## src/rtl/if_fetch_queue.sv

```systemverilog
// Instruction-fetch stage: sequential imem requests, in-order responses, FQ_DEPTH-entry {pc, inst}
// queue toward ID, with redirect flush. Optional feature: define IF_MISALIGN_TRAP_EN.
module if_fetch_queue #(
  parameter int unsigned     XLEN      = 32,
  parameter logic [XLEN-1:0] RESET_PC  = '0,
  parameter int unsigned     FQ_DEPTH  = 4,
  parameter int unsigned     MAX_OUTST = 2
) (
  input  logic            clk,
  input  logic            rst,
  input  logic            id_redirect,
  input  logic [XLEN-1:0] id_target,
  input  logic            ex_redirect,
  input  logic [XLEN-1:0] ex_target,
  output logic            imem_req_valid,
  input  logic            imem_req_ready,
  output logic [XLEN-1:0] imem_req_addr,
  input  logic            imem_rsp_valid,
  input  logic [XLEN-1:0] imem_rsp_data,
  output logic            out_valid,
  input  logic            out_ready,
  output logic [XLEN-1:0] out_pc,
`ifdef IF_MISALIGN_TRAP_EN
  output logic            out_misalign,
`endif
  output logic [XLEN-1:0] out_inst
);

  localparam int unsigned     PW      = (FQ_DEPTH > 1) ? $clog2(FQ_DEPTH) : 1;
  // Counters carry one spare bit so count+outst never overflows in the reserve compare.
  localparam int unsigned     CW      = PW + 2;
  localparam logic [XLEN-1:0] PC_STEP = XLEN'(XLEN / 8);
  localparam logic [CW-1:0]   DEPTH_C = CW'(FQ_DEPTH);
  localparam logic [CW-1:0]   OUTST_C = CW'(MAX_OUTST);

  logic [XLEN-1:0] pc_q, pc_d;
  logic [XLEN-1:0] rsp_pc_q, rsp_pc_d;
  logic [PW-1:0]   head_q, head_d;
  logic [PW-1:0]   tail_q, tail_d;
  logic [CW-1:0]   count_q, count_d;
  logic [CW-1:0]   outst_q, outst_d;
  logic [CW-1:0]   kill_q, kill_d;

  logic [XLEN-1:0] pc_mem_q   [FQ_DEPTH];
  logic [XLEN-1:0] inst_mem_q [FQ_DEPTH];

  logic            redirect;
  logic [XLEN-1:0] raw_target;
  logic [XLEN-1:0] redir_target;
  logic            fetch_halt;
  logic            inject;
  logic            req_fire;
  logic            rsp_fire;
  logic            rsp_keep;
  logic            push;
  logic            pop;
  logic [XLEN-1:0] push_inst;

  assign redirect   = ex_redirect | id_redirect;
  assign raw_target = ex_redirect ? ex_target : id_target;

`ifdef IF_MISALIGN_TRAP_EN
  localparam logic [XLEN-1:0] NOP_INST = XLEN'(32'h0000_0013);

  logic            halt_q, halt_d;
  logic            pend_q, pend_d;
  logic            redir_misaligned;
  logic            mis_mem_q [FQ_DEPTH];

  assign redir_target     = raw_target;
  assign redir_misaligned = |raw_target[1:0];
  assign fetch_halt       = halt_q;
  // Once every stale response has been discarded the trap entry is the only thing left to queue.
  assign inject           = pend_q && (kill_q == '0) && !redirect;
  assign push_inst        = inject ? NOP_INST : imem_rsp_data;

  always_comb begin
    halt_d = halt_q;
    pend_d = pend_q;
    if (redirect) begin
      halt_d = redir_misaligned;
      pend_d = redir_misaligned;
    end else if (inject) begin
      pend_d = 1'b0;
    end
  end

  always_ff @(posedge clk) begin
    if (rst) begin
      halt_q <= 1'b0;
      pend_q <= 1'b0;
    end else begin
      halt_q <= halt_d;
      pend_q <= pend_d;
    end
  end

  always_ff @(posedge clk) begin
    if (push) begin
      mis_mem_q[tail_q] <= inject;
    end
  end

  assign out_misalign = out_valid & mis_mem_q[head_q];
`else
  assign redir_target = raw_target & ~XLEN'(3);
  assign fetch_halt   = 1'b0;
  assign inject       = 1'b0;
  assign push_inst    = imem_rsp_data;
`endif

  // Reserve a queue slot for every in-flight request so a response can always be accepted.
  assign imem_req_valid = !rst && !redirect && !fetch_halt
                          && ((count_q + outst_q) < DEPTH_C)
                          && (outst_q < OUTST_C);
  assign imem_req_addr  = pc_q;

  assign req_fire = imem_req_valid && imem_req_ready;
  assign rsp_fire = imem_rsp_valid && (outst_q != '0);
  assign rsp_keep = rsp_fire && (kill_q == '0);
  assign push     = (rsp_keep || inject) && !redirect;
  assign pop      = out_valid && out_ready && !redirect;

  assign out_valid = (count_q != '0);
  assign out_pc    = out_valid ? pc_mem_q[head_q]   : '0;
  assign out_inst  = out_valid ? inst_mem_q[head_q] : '0;

  always_comb begin
    pc_d     = pc_q;
    rsp_pc_d = rsp_pc_q;
    head_d   = head_q;
    tail_d   = tail_q;
    count_d  = count_q;
    outst_d  = outst_q + CW'(req_fire) - CW'(rsp_fire);
    kill_d   = kill_q;

    if (redirect) begin
      pc_d     = redir_target;
      rsp_pc_d = redir_target;
      head_d   = '0;
      tail_d   = '0;
      count_d  = '0;
      // Everything still in flight after this edge belongs to the abandoned path.
      kill_d   = outst_q - CW'(rsp_fire) + CW'(req_fire);
    end else begin
      if (req_fire) begin
        pc_d = pc_q + PC_STEP;
      end
      if (rsp_fire && (kill_q != '0)) begin
        kill_d = kill_q - CW'(1);
      end
      if (rsp_keep) begin
        rsp_pc_d = rsp_pc_q + PC_STEP;
      end
      if (push) begin
        tail_d = tail_q + PW'(1);
      end
      if (pop) begin
        head_d = head_q + PW'(1);
      end
      count_d = count_q + CW'(push) - CW'(pop);
    end
  end

  always_ff @(posedge clk) begin
    if (rst) begin
      pc_q     <= RESET_PC;
      rsp_pc_q <= RESET_PC;
      head_q   <= '0;
      tail_q   <= '0;
      count_q  <= '0;
      outst_q  <= '0;
      kill_q   <= '0;
    end else begin
      pc_q     <= pc_d;
      rsp_pc_q <= rsp_pc_d;
      head_q   <= head_d;
      tail_q   <= tail_d;
      count_q  <= count_d;
      outst_q  <= outst_d;
      kill_q   <= kill_d;
    end
  end

  // Responses return in order, so the pc of a kept response is simply the running rsp_pc_q.
  always_ff @(posedge clk) begin
    if (push) begin
      pc_mem_q[tail_q]   <= rsp_pc_q;
      inst_mem_q[tail_q] <= push_inst;
    end
  end

endmodule

```

## config.mk

```make
export PLATFORM = asap7
export DESIGN_NAME = if_fetch_queue
export DESIGN_NICKNAME = d
export VERILOG_FILES = /design/src/rtl/if_fetch_queue.sv
export SDC_FILE = /design/constraint.sdc
export NUM_CORES = 1
export LEC_CHECK = 0
export BUFFER_PORTS_ARGS = -buffer_cell BUFx4_ASAP7_75t_R
export CORE_MARGIN = 2
export CORE_UTILIZATION = 60
export CORNER = BC
export DETAILED_ROUTE_END_ITERATION = 12
export PLACE_DENSITY = 0.83
export SLEW_MARGIN = 10
export SYNTH_ARGS = -nofsm -noshare
export SYNTH_HDL_FRONTEND = slang
export SYNTH_SLANG_ARGS = --single-unit
```

## constraint.sdc

```tcl
# times in ps, capacitances in fF
create_clock -name clk -period 365 [get_ports clk]
set_input_delay 18.25 -clock clk [delete_from_list [all_inputs] [get_ports clk]]
set_output_delay 18.25 -clock clk [all_outputs]
set_load 2 [all_outputs]
```

== Word-level counts from Yosys, hierarchy flattened ==
Memory sizes are Yosys's and may differ from the RTL's. A register that Yosys moved wholly into a read port is not among the register bits.
Index checks and enable logic that the tools add are counted.
W data, S select, Z words.
Cells by class
  reductions and logical operators: 20
  multiplexer cells: 15
  bitwise operators: 1
  add/subtract/negate cells: 12
  magnitude comparators: 2
Operators by type and width (count)
  $mux W32: 7
  $add A32 B3 Y32 const B: 2
  $add A4 B1 Y4: 3
  $reduce_bool A4 Y1: 3
  $sub A4 B1 Y4: 3
  $logic_and A1 B1 Y1: 10
  $mux W2: 4
  $mux W4: 2
  $reduce_bool A2 Y1: 3
  $add A2 B1 Y2 const B: 2
  $add A4 B4 Y4: 1
  $logic_not A4 Y1: 1
  $lt A4 B2 Y1 const B: 1
  $lt A4 B3 Y1 const B: 1
  $sub A4 B1 Y4 const B: 1
  $logic_not A1 Y1: 2
  $mux W1: 2
  $reduce_or A2 Y1: 1
  $or A1 B1 Y1: 1
Word-level totals
  memories: 2
  flip-flop bits (word level): 80
  input bits: 103
  bits in writable memories: 256
  output and inout bits: 98
Memory list
  inst_mem_q: depth 4, width 32, rd ports 1, clocked after Yosys merged registers in 1, wr ports 1, line 45  | logic [XLEN-1:0] inst_mem_q [FQ_DEPTH];
  pc_mem_q: depth 4, width 32, rd ports 1, clocked after Yosys merged registers in 1, wr ports 1, line 44  | logic [XLEN-1:0] pc_mem_q [FQ_DEPTH];

== Logic depth before layout (Yosys ltp) ==
Gate-level depths: netlist of the first run.
  word-level depth: 8
  gate-level depth with buffers: 12

== Least setup slack after synthesis of the first run ==
No wires, ideal clock.
  path type: in2reg
  start: input port rst
  end: register kill_q[2]
  cell stages on the path: 12
  path slack: 51.3 ps
  arrival: 298.5 ps
  buffers on the path: 1
  path through: BUFx2 OR3x1 OR5x1 AOI21x1 AND2x2 XNOR2x2 OR2x2 FAx1 XNOR2x2 XNOR2x2 NAND2x1 OA211x2
Between the ends
  cells in the longest elaborated chain, start to end: 7
Ends and longest elaborated chain
  start, declared: line 10  | input logic rst,
  $logic_not A1 Y1: line 113  | assign imem_req_valid = !rst && !redirect && !fetch_halt
  $logic_and A1 B1 Y1: line 113
  $logic_and A1 B1 Y1: line 114  | && ((count_q + outst_q) < DEPTH_C)
  $logic_and A1 B1 Y1: line 115  | && (outst_q < OUTST_C);
  $logic_and A1 B1 Y1: line 118  | assign req_fire = imem_req_valid && imem_req_ready;
  $add A4 B1 Y4: line 144  | kill_d = outst_q - CW'(rsp_fire) + CW'(req_fire);
  $mux W4: line 137  | if (redirect) begin
  end signal, assigned: line 181  | kill_q <= kill_d;
  end, declared: line 42  | logic [CW-1:0] kill_q, kill_d;
Several ways; a longest one is shown, not always the timed one.
A chain may end at the register's enable or synchronous reset.

==> impl_results.md, run 1 <==
* Highest clock rate at 2560 MHz
* Sw Ratio at a little over a quarter
* Aggregate global routing overflow at 0
* DRT M2 WL at just under 2000 um
* Maxcap violations at 0
* Drc violations at 0
* Initial drt markers at ~450
* Ant. Diodes at 0
* Total core area at roughly 400 um^2
* Failing checks: negative setup slack
* Via count at 18,600
* R2r startpoint: outst_q[2]
* Fin Clk Skew at about 5.2 ps
* Distinct cells, synth at 37
* Cts repair resizes at 0
* Crit end category: primary output
* Worst Slack Setup Final at -25.0 ps
* Die height at 24.0 um
* Yosys warns at 1
* Gate power share at between 20 and 30%
* Vias per cell at roughly 7.6
* Power per cell area at between 10,000 and 15,000 nW/um^2
* Status: finished, violations left
* Clk Latency, worst-skew pair at ~72 ps
* Worst Tran Pin Value at roughly 300 ps
* Worst slack, placed at slightly above 30 ps
* Layout area overhead at 18.7%
* HP Start: imem_rsp_data[31]
* Gate Count Post-Synth at roughly 1,900
* Drt pass-1 iters at 4
* Hold crit path type: input pin to flip-flop
* Largest area contributor in the netlist: DFFHQNx1
* Cell-internal power at between 2000 and 3000 uW
* Count of pins over their slew limit at 0
* Max-slew headroom at 6.36%
* CTS tree: built
* Tot GR Track Use at between 10 and 15%
* Clock period minus worst slack at approximately 390 ps
* Routability Congestion at ~0.56
* Horiz. Die Dim at 24.0 um
* Final WL at between 5000 and 6000 um
* Detail Route M3 WL at roughly 2700 um
* #FFs+latches synth at 326
* First-pass GRT wire length at just under 9000 um
* Reg2reg end: kill_q[2]
* Final Hold Vio Count at 0
* Buf+Inv Stages, Crit Path at 2
* Port Buffers at around 190
* Io pins at approximately 200
* Critical path depth at 4
* Cell family contributing the most delay on the critical path: compound AO/OA/AOI/OAI gates
* Clock Power Share at roughly 27%
* Static leakage at 0.198 uW
* Design area at about 290 um^2
* CTS Root Cell: BUFx4
* Routed wl M4 at roughly 740 um
* Largest net degree at the start of global routing at a little under 100
* CP Max Fanout at 96
* CTS buffer count at 38
* Sequential Power Share at around 46%
* Vias in the first global route at 17,000
* Synth Cell Area at 241 um^2
* Syn_area_per_cell at roughly 0.13 um^2
* Fin util at around 73%
* Final setup viols at 15
* Setup crit start kind: flip-flop
* Worst path required time at roughly 350 ps
* Arr. time, crit path at roughly 370 ps
* Final period util at 107%
* Register area share after synthesis at between 30% and 40%
* FP Rows at 73
* Clock-pin slew on the worst setup and hold paths at 13 ps
* Register-to-register setup slack at 31 ps
* Post-DP Area at approximately 260 um^2
* R2R cell count at 11
* Setup crit end: out_inst[4]
* Detailed placement HPWL at between 3000 and 4000 um
* Crit path kind: flip-flop to primary output
* CTS Sinks at 326
* Bufs on Longest Clock Path at 3
* Async set or reset register ratio after synthesis at 0%
* Share of layout cells above drive strength 1 at between 40% and 50%
* Worst vdd ir at 0.00458 V
* Starting Density at between 60% and 70%
* Top FF cell, synth: DFFHQNx1
* Routed length per placed instance at ~2.3 um
* Largest cells by area after synthesis: DFFHQNx1, NAND2x1, OA21x2, OA211x2, AO21x1
* # nets final at roughly 2,400
* Die area at roughly 580 um^2
* Max H-tree Level at 2
* RSZ-0062 raised after global routing: false
* CP max stage cell: DFFHQNx3
* Max incr delay on CP at 68 ps
* Post-DRT Antenna Nets at 0
* Synth top area share at about 40%
* P_sw at roughly 1100 uW
* Crit path cell chain: BUFx24, OA211x2, OA21x2, BUFx4
-- synth_stat cells, types with 5 or more instances --
| cell type | number |
|---|---|
| AND3x1 | 14 |
| AOI22x1 | 24 |
| AO221x1 | 12 |
| AOI211x1 | 19 |
| NOR2x1 | 49 |
| OAI21x1 | 22 |
| NAND2x1 | 250 |
| OR2x2 | 20 |
| AO21x1 | 133 |
| AO22x1 | 7 |
| OR3x1 | 35 |
| AND2x2 | 132 |
| INVx1 | 185 |
| AND4x1 | 5 |
| BUFx2 | 150 |
| DFFHQNx1 | 326 |
| XNOR2x2 | 20 |
| OA21x2 | 184 |
| OR4x1 | 27 |
| AOI221x1 | 8 |
| OR5x1 | 10 |
| OA211x2 | 157 |
| AOI21x1 | 69 |
| BUFx3 | 13 |
-- worst reg2reg max path: cells and delay by family, from the launching register on --
family | cells | stage delay (ps)
XOR/XNOR | 4 | 115
AND/OR/NAND/NOR | 4 | 90
flip-flops | 1 | 57
AO/OA/AOI/OAI | 2 | 47
adder cells (fa/ha/maj) | 1 | 17
-- area by class of cell --
| cell class | instances | area (um^2) |
|---|---|---|
| Clock buffer | 65 | 9.03 |
| Sequential cell | 326 | 95.1 |
| Multi-Input combinational cell | 1217 | 125 |
| Fill cell | 1800 | 108 |
| Clock inverter | 1 | 0.0729 |
| Tie cell | 4 | 0.175 |
| Tap cell | 146 | 4.26 |
| Timing Repair Buffer | 510 | 44.4 |
| Inverter | 185 | 8.09 |
-- power groups by stage --
stage / Clock [uW] / Sequential [uW] / Combinational [uW]
after floorplan: 0 / 1830 / 874
after CTS: 1080 / 1830 / 1070
final: 1080 / 1830 / 1080
after global routing: 1120 / 1840 / 1130
after detailed placement: 0 / 1870 / 973
after global placement: 0 / 1870 / 962
-- sequential cells by signal (all words and copies together), names as in the netlist, named ones only --
| signal | cells |
|---|---|
| inst_mem_q | 128 |
| outst_q | 4 |
| kill_q | 4 |
| tail_q | 2 |
| head_q | 2 |
| pc_mem_q | 120 |
| rsp_pc_q | 30 |
| count_q | 4 |
| imem_req_addr | 30 |
-- what timing repair did --
action / in CTS / in global routing
hold buffers: 282 / 2
setup endpoints to repair: 0 / 10
hold endpoints to repair: 192 / 2
setup buffers: 0 / 1
-- metal layers --
metal / global-route usage [%] / up-vias / share of wire, %
M3: 23.2 / 1308 / 49
M7: 0 / - / 0
M4: 4.05 / 157 / 13
M2: 24.8 / 9975 / 35
M5: 1.91 / 2 / 2.3
M6: 0 / 0 / 0
M1: - / 7174 / -
-- through the flow --
step | power, uW | std cells | setup TNS [ps] | hold WS, ps
after floorplan | 2710 | 1902 | 0 | 20.8
after global placement | 2830 | 2103 | 0 | 41.3
after detailed placement | 2850 | 2103 | 0 | 41.4
after CTS | 3990 | 2451 | 0 | 0.242
after global routing | 4090 | 2454 | 0 | 0.447
final | 3990 | 2454 | -191 | 3.85
-- cell usage in the layout, fill, tap and decap left out, drive strengths merged --
master / count
AO221: 12
INV: 186
OA31: 1
OAI21: 22
OR4: 28
AND3: 14
OA21: 184
OA211: 157
OR3: 35
AOI221: 8
AOI22: 24
BUF: 575
NOR3: 4
TIELO: 4
XNOR2: 20
AO32: 2
OR2: 20
AO22: 7
AOI21: 69
AND2: 132
OR5: 10
AND4: 6
AND5: 2
AO21: 133
DFFHQN: 326
OAI22: 2
NOR2: 50
XOR2: 4
AOI211: 19
NAND2: 250
FA: 2
-- worst min path at each step --
stage,end,slack [ps],cells past startpoint
floorplan,imem_req_addr[2],21,2
global placement,inst_mem_q[2][27],41,2
detailed placement,inst_mem_q[2][25],41,2
CTS,imem_req_addr[7],0.2,5
global route,inst_mem_q[2][15],0.4,5
finish,inst_mem_q[0][31],4,5
-- kinds of logic after synthesis --
group / synth area share [%]
adder cells (fa/ha/maj): 0.169
AND/OR/NAND/NOR: 20.5
AO/OA/AOI/OAI: 29.5
flip-flops: 39.4
buffers and inverters: 8.74
other: 0.0181
XOR/XNOR: 1.60
(Power assumes the default switching activity.)
==> run 2: changes to the inputs <==
--- a/config.mk
+++ b/config.mk
@@ -10,7 +10,7 @@
 export CORE_UTILIZATION = 60
 export CORNER = BC
 export DETAILED_ROUTE_END_ITERATION = 12
-export PLACE_DENSITY = 0.83
+export PLACE_DENSITY = 0.9
 export SLEW_MARGIN = 10
 export SYNTH_ARGS = -nofsm -noshare
 export SYNTH_HDL_FRONTEND = slang
==> run 2 against run 1 <==
  * The run now ends clean
  * Clock-buffer cell count is 2 higher
  * Routed wire length is 7.0% higher
  * Register-to-register slack better by 5 ps
  * Sequential power hardly changed
  * Clock power is 12% higher
  * Global-route usage is 0.78 points higher
  * Largest power group unchanged
  * Critical path type unchanged
  * Critical path depth stayed put
  * Via count is 2.4% higher
  * Worst hold slack worse by 0.15 ps
==> impl_results.md, run 2 (synthesis gave the netlist of run 1 again) <==
* Status: finished, final reports clean
* Clock-pin slew on the worst setup and hold paths at 13 ps (about the same)
* First-pass GRT wire length at 9250 um (+6.2%)
* Routability Congestion at 0.576 (+3.3%)
* Routed length per placed instance at 2.42 um (+6.8%)
* Crit path kind: flip-flop to primary output
* Vias in the first global route at 17,800 (+4.2%)
* Setup crit start kind: flip-flop
* Total core area at 394 um^2 (unchanged)
* Final Hold Vio Count at 0 (unchanged)
* CP Max Fanout at 116 (+21%)
* Die area at 578 um^2 (unchanged)
* Fin util at 73.0% (+0.31 points)
* Post-DRT Antenna Nets at 0 (unchanged)
* Count of pins over their slew limit at 0 (unchanged)
* Hold EP: inst_mem_q[0][20]
* Initial drt markers at 538 (+20%)
* Tot GR Track Use at 11.9% (+0.78 points)
* Arr. time, crit path at 319 ps (-52 ps)
* Placed cell count at 2,101 (-0.095%)
* FP Rows at 73 (unchanged)
* Post-CTS Hold Buffers at 290 (+2.8%)
* Reg2reg end: kill_q[2]
* R2R cell count at 11 (unchanged)
* M3 usage in global routing at 25.2% (+2.0 points)
* Clk Latency, worst-skew pair at 73 ps (about the same)
* Max incr delay on CP at 83 ps (+16 ps)
* Max-slew headroom at 50.3% (+44 points)
* Via count at 19,100 (+2.4%)
* Clock period minus worst slack at 338 ps (-52.4 ps)
* Worst Tran Pin Value at 159 ps (-141 ps)
* Horiz. Die Dim at 24.0 um (unchanged)
* Ant. Diodes at 0 (unchanged)
* Cts repair resizes at 0 (unchanged)
* Register-to-register setup slack at 36 ps (+5 ps)
* Setup TNS at 0 ps (+191 ps)
* Worst vdd ir at 0.00513 V (+12%)
* Cell family contributing the most delay on the critical path: flip-flops
* M2 GRT Util at 25.5% (+0.74 points)
* Share of layout cells above drive strength 1 at 47.8% (about the same)
* # nets final at 2,390 (+0.13%)
* Worst slack, placed at 34.8 ps (+4.08 ps)
* Starting Density at 61.2% (unchanged)
* Hold depth at 5 (unchanged)
* Most frequent cells in the layout: DFFHQNx1, BUFx2, NAND2x1
* Power per cell area at 14,400 nW/um^2 (+3.3%)
* Largest regs: inst_mem_q (128), pc_mem_q (120)
* Hold crit path type: input pin to flip-flop
* Aggregate global routing overflow at 0 (unchanged)
* Vias per cell at 7.76 (+2.3%)
* Highest clock rate at 2960 MHz (+16%)
* Grt M4 use at 4.61% (+0.56 points)
* Final WL at 5940 um (+7.0%)
* Maxcap violations at 0 (unchanged)
* Bufs on Longest Clock Path at 3 (unchanged)
* CP max stage cell: DFFHQNx3
* RSZ-0062 raised after global routing: false
* Worst Slack Setup Final at 27.4 ps (+52.4 ps)
* Port Buffers at 192 (unchanged)
* Static leakage at 0.199 uW (+0.24%)
* Detailed placement HPWL at 3500 um (+2.4%)
* Crit path cell chain: BUFx24, OA211x2, OA21x2, BUFx4
* R2r startpoint: outst_q[0]
* Drt pass-1 iters at 4 (unchanged)
* Drc violations at 0 (unchanged)
* Fin Clk Skew at 5.81 ps (+0.588 ps)
* Buf+Inv Stages, Crit Path at 2 (unchanged)
* Grt peak-use layer: M2
* Worst path required time at 347 ps (about the same)
* Filler instances at 1,514 (-16%)
* Die height at 24.0 um (unchanged)
* Layout area overhead at 19.2%
* CTS tree: built
* CTS Root Cell: BUFx4
* Io pins at 201 (unchanged)
* Max H-tree Level at 2 (unchanged)
* Final period util at 92.5% (-14 points)
* Commonest non-fill, non-tap cell in the layout: DFFHQNx1
* Post-CTS Setup Repair Bufs at 0 (unchanged)
* Largest net degree at the start of global routing at 117 (+21%)
* CTS buffer count at 38 (unchanged)
* Max reg flops at 128 (unchanged)
* Final setup viols at 0 (-15)
* Crit end category: primary output
* CTS Sinks at 326 (unchanged)
* Critical path depth at 4 (unchanged)
* Most flops, register: inst_mem_q
* HP Start: imem_rsp_data[20]
* Final std cells w/o fill at 2,458 (+0.16%)
-- run 2: cell count changes in the layout (fill, tap and decap cells not counted) --
cell / previous run / this run
BUFx24: 1 / 4
BUFx6f: 14 / 10
NAND2x1: 249 / 250
INVx3: 1 / 0
NAND2x2: 1 / 0
BUFx12: 2 / 3
BUFx2: 300 / 304
BUFx3: 19 / 20
-- run 2: metal layers --
layer  up-vias  routed length, um
M7           -                  0
M6           0                  0
M5           0                176
M4         205                880
M3        1582               2940
M2       10100               1940
M1        7181                  -
-- run 2: report_power, final --
part / switching [uW] / total, uW / internal, uW
Combinational: 430 / 1100 / 666
Sequential: 173 / 1840 / 1660
Clock: 490 / 1210 / 716
Total: 1090 / 4140 / 3050
-- run 2: final cells by class --
type	count	area, um^2	area share [%]
Clock buffer	67	10.4	3.63
Inverter	185	8.09	2.82
Multi-Input combinational cell	1217	125	43.5
Sequential cell	326	95.1	33.1
Tap cell	146	4.26	1.48
Tie cell	4	0.175	0.0609
Timing Repair Buffer	513	44.4	15.4
-- run 2: tightest hold or removal path, cell delays in order --
cell and delay, ps:
BUFx2 10, BUFx2 12, BUFx4 17, BUFx2 15, AO21x1 16
-- run 2: how the worst max path moves through the flow --
stage,start,endpoint
6_report,flip-flop,out_pc[8]
3_5_place_dp,outst_q[1],kill_q[2]
5_1_grt,flip-flop,out_pc[8]
2_1_floorplan,rst,kill_q[2]
3_3_place_gp,outst_q[1],kill_q[2]
4_1_cts,outst_q[0],kill_q[2]
-- run 2: per-stage QoR --
step	instance area, um^2	power (uW)	hold WS (ps)
final	287	4140	3.70
after global routing	287	4230	0.199
after CTS	287	4120	0.544
after detailed placement	256	2850	41.5
after global placement	256	2830	41.4
after floorplan	241	2710	20.8
==> run 3: changes to the inputs <==
--- a/config.mk
+++ b/config.mk
@@ -5,13 +5,15 @@
 export SDC_FILE = /design/constraint.sdc
 export NUM_CORES = 1
 export LEC_CHECK = 0
+export ABC_AREA = 0
 export BUFFER_PORTS_ARGS = -buffer_cell BUFx4_ASAP7_75t_R
 export CORE_MARGIN = 2
 export CORE_UTILIZATION = 60
 export CORNER = BC
 export DETAILED_ROUTE_END_ITERATION = 12
 export PLACE_DENSITY = 0.9
-export SLEW_MARGIN = 10
+export RECOVER_POWER = 25
+export SLEW_MARGIN = 20
 export SYNTH_ARGS = -nofsm -noshare
 export SYNTH_HDL_FRONTEND = slang
 export SYNTH_SLANG_ARGS = --single-unit
==> run 3 against run 2 <==
  * Flip-flop and latch count unchanged
  * Non-clock buffer count unchanged
  * Cell count unchanged
  * Die area unchanged
  * Register-to-register slack got worse by 7 ps
  * Critical endpoint is now out_pc[2]
  * Highest routed layer unchanged
==> impl_results.md, run 3 (synthesis gave the netlist of run 1 again) <==
* Status: finished, final reports clean
* Aggregate global routing overflow at 0 (unchanged)
* Routed length per placed instance at 2.42 um (+0.20%)
* Cts repair resizes at 0 (unchanged)
* Worst path required time at 347 ps (about the same)
* Drc violations at 0 (unchanged)
* # nets final at 2,390 (unchanged)
* Setup crit start kind: flip-flop
* Hold depth at 5 (unchanged)
* Io pins at 201 (unchanged)
* Power per cell area at 14,400 nW/um^2 (about the same)
* FF+latch area at 95.1 um^2 (unchanged)
* Filler instances at 1,516 (+0.13%)
* FP Rows at 73 (unchanged)
* Post-DP Area at 256 um^2 (unchanged)
* Hold crit path type: input pin to flip-flop
* Initial drt markers at 543 (+0.93%)
* Vias per cell at 7.76 (unchanged)
* Max-slew headroom at 44.3% (-6.0 points)
* Vias in the first global route at 17,800 (unchanged)
* Bufs on Longest Clock Path at 3 (unchanged)
* Highest clock rate at 2960 MHz (about the same)
* Total core area at 394 um^2 (unchanged)
* Ant. Diodes at 0 (unchanged)
* Detailed placement HPWL at 3500 um (unchanged)
* Crit path kind: flip-flop to primary output
* Final setup viols at 0 (unchanged)
* Cell-internal power at 3040 uW (about the same)
* R2R cell count at 8 (-3)
* RSZ-0062 raised after global routing: false
* Arr. time, crit path at 320 ps (about the same)
* CP max stage cell: DFFHQNx3
* Worst vdd ir at 0.00513 V (about the same)
* Max reg flops at 128 (unchanged)
* Max incr delay on CP at 83 ps (about the same)
* Die height at 24.0 um (unchanged)
* Clk Latency, worst-skew pair at 73 ps (about the same)
* CTS buffer count at 38 (unchanged)
* Maxcap violations at 0 (unchanged)
* Starting Density at 61.2% (unchanged)
* P_sw at 1090 uW (about the same)
* Crit path cell chain: BUFx24, OA211x2, OA21x2, BUFx4
* Largest net degree at the start of global routing at 117 (unchanged)
* Max H-tree Level at 2 (unchanged)
* CP Max Fanout at 116 (unchanged)
* Sw Ratio at 26.4% (about the same)
* Die area at 578 um^2 (unchanged)
* Final WL at 5950 um (+0.20%)
* Most flops, register: inst_mem_q
* Final Hold Vio Count at 0 (unchanged)
* Final period util at 92.6% (about the same)
* First-pass GRT wire length at 9250 um (unchanged)
* Most frequent cells in the layout: DFFHQNx1, BUFx2, NAND2x1
* Sequential Power Share at 44.4% (about the same)
* Port Buffers at 192 (unchanged)
* CTS tree: built
* CTS Sinks at 326 (unchanged)
* Drt pass-1 iters at 4 (unchanged)
* Routability Congestion at 0.576 (unchanged)
* Gate power share at 26.5% (about the same)
* CTS Root Cell: BUFx4
* Clock period minus worst slack at 338 ps (+0.283 ps)
* Setup TNS at 0 ps (unchanged)
* Horiz. Die Dim at 24.0 um (unchanged)
* Fin Clk Skew at 5.47 ps (-0.338 ps)
* Clock Power Share at 29.1% (about the same)
* Post-DRT Antenna Nets at 0 (unchanged)
* Share of layout cells above drive strength 1 at 47.6% (-0.17 points)
* Design area at 287 um^2 (-0.11%)
* Crit end category: primary output
* Static leakage at 0.198 uW (-0.26%)
* Via count at 19,100 (unchanged)
* Worst Tran Pin Value at 178 ps (+19.2 ps)
* Tot GR Track Use at 11.9% (unchanged)
* Largest regs: inst_mem_q (128), pc_mem_q (120)
* Clock-pin slew on the worst setup and hold paths at 13 ps (about the same)
* Area of the multi-input gates at 125 um^2 (about the same)
* Commonest non-fill, non-tap cell in the layout: DFFHQNx1
* Count of pins over their slew limit at 0 (unchanged)
* Register-to-register setup slack at 29 ps (-7 ps)
* Layout area overhead at 19.1%
run 3: layout make-up:
cell class	instances	share of cell area, %
multi-input cells	1217	43.5
flip-flops and latches	326	33.1
repair buffers	513	15.4
clock buffers	67	3.63
inverters	185	2.82
well taps	146	1.48
tie cells	4	0.0610
run 3: routing by layer:
metal	global-route usage [%]	vias up	wire length, um
M2	25.5	10100	1950
M5	2.39	0	170
M3	25.2	1545	2960
M4	4.61	201	869
M1	-	7181	-
M7	0.0192	-	0
M6	0.0208	0	0
run 3: power by group through the flow:
stage / Combinational, uW / Sequential, uW / Clock, uW
after global placement: 957 / 1870 / 0
final: 1090 / 1840 / 1210
after global routing: 1130 / 1850 / 1250
after detailed placement: 972 / 1880 / 0
after CTS: 1080 / 1840 / 1200
after floorplan: 874 / 1830 / 0
run 3: timing repair:
item	CTS	global route
hold buffers	290	0
endpoints found under the hold margin	192	0
setup buffers	0	0
run 3: worst paths after layout:
| kind | from | end |
|---|---|---|
| hold / removal | imem_rsp_data[26] | inst_mem_q[0][26] |
| hold reg to reg | inst_mem_q[3][6] | inst_mem_q[3][6] |
| setup reg to reg | outst_q[2] | inst_mem_q[0][0] |
| setup / recovery | flip-flop | out_pc[2] |
run 3: worst max-delay path: cells and delay by family (launching register included):
family          cells  cell delay, ps
flops               1              83
buf+inv             2              66
compound gates      2              61
run 3: through the flow:
step	power, uW	setup WS (ps)	hold WS, ps	std cells	utilization (%)
after global placement	2830	37.4	41.4	2101	65.0
after floorplan	2710	51.3	20.8	1902	-
after detailed placement	2850	34.8	41.5	2101	65.0
after CTS	4120	39.0	0.544	2458	73.0
after global routing	4230	22.4	0.202	2458	72.9
final	4140	27.1	4.00	2458	72.9
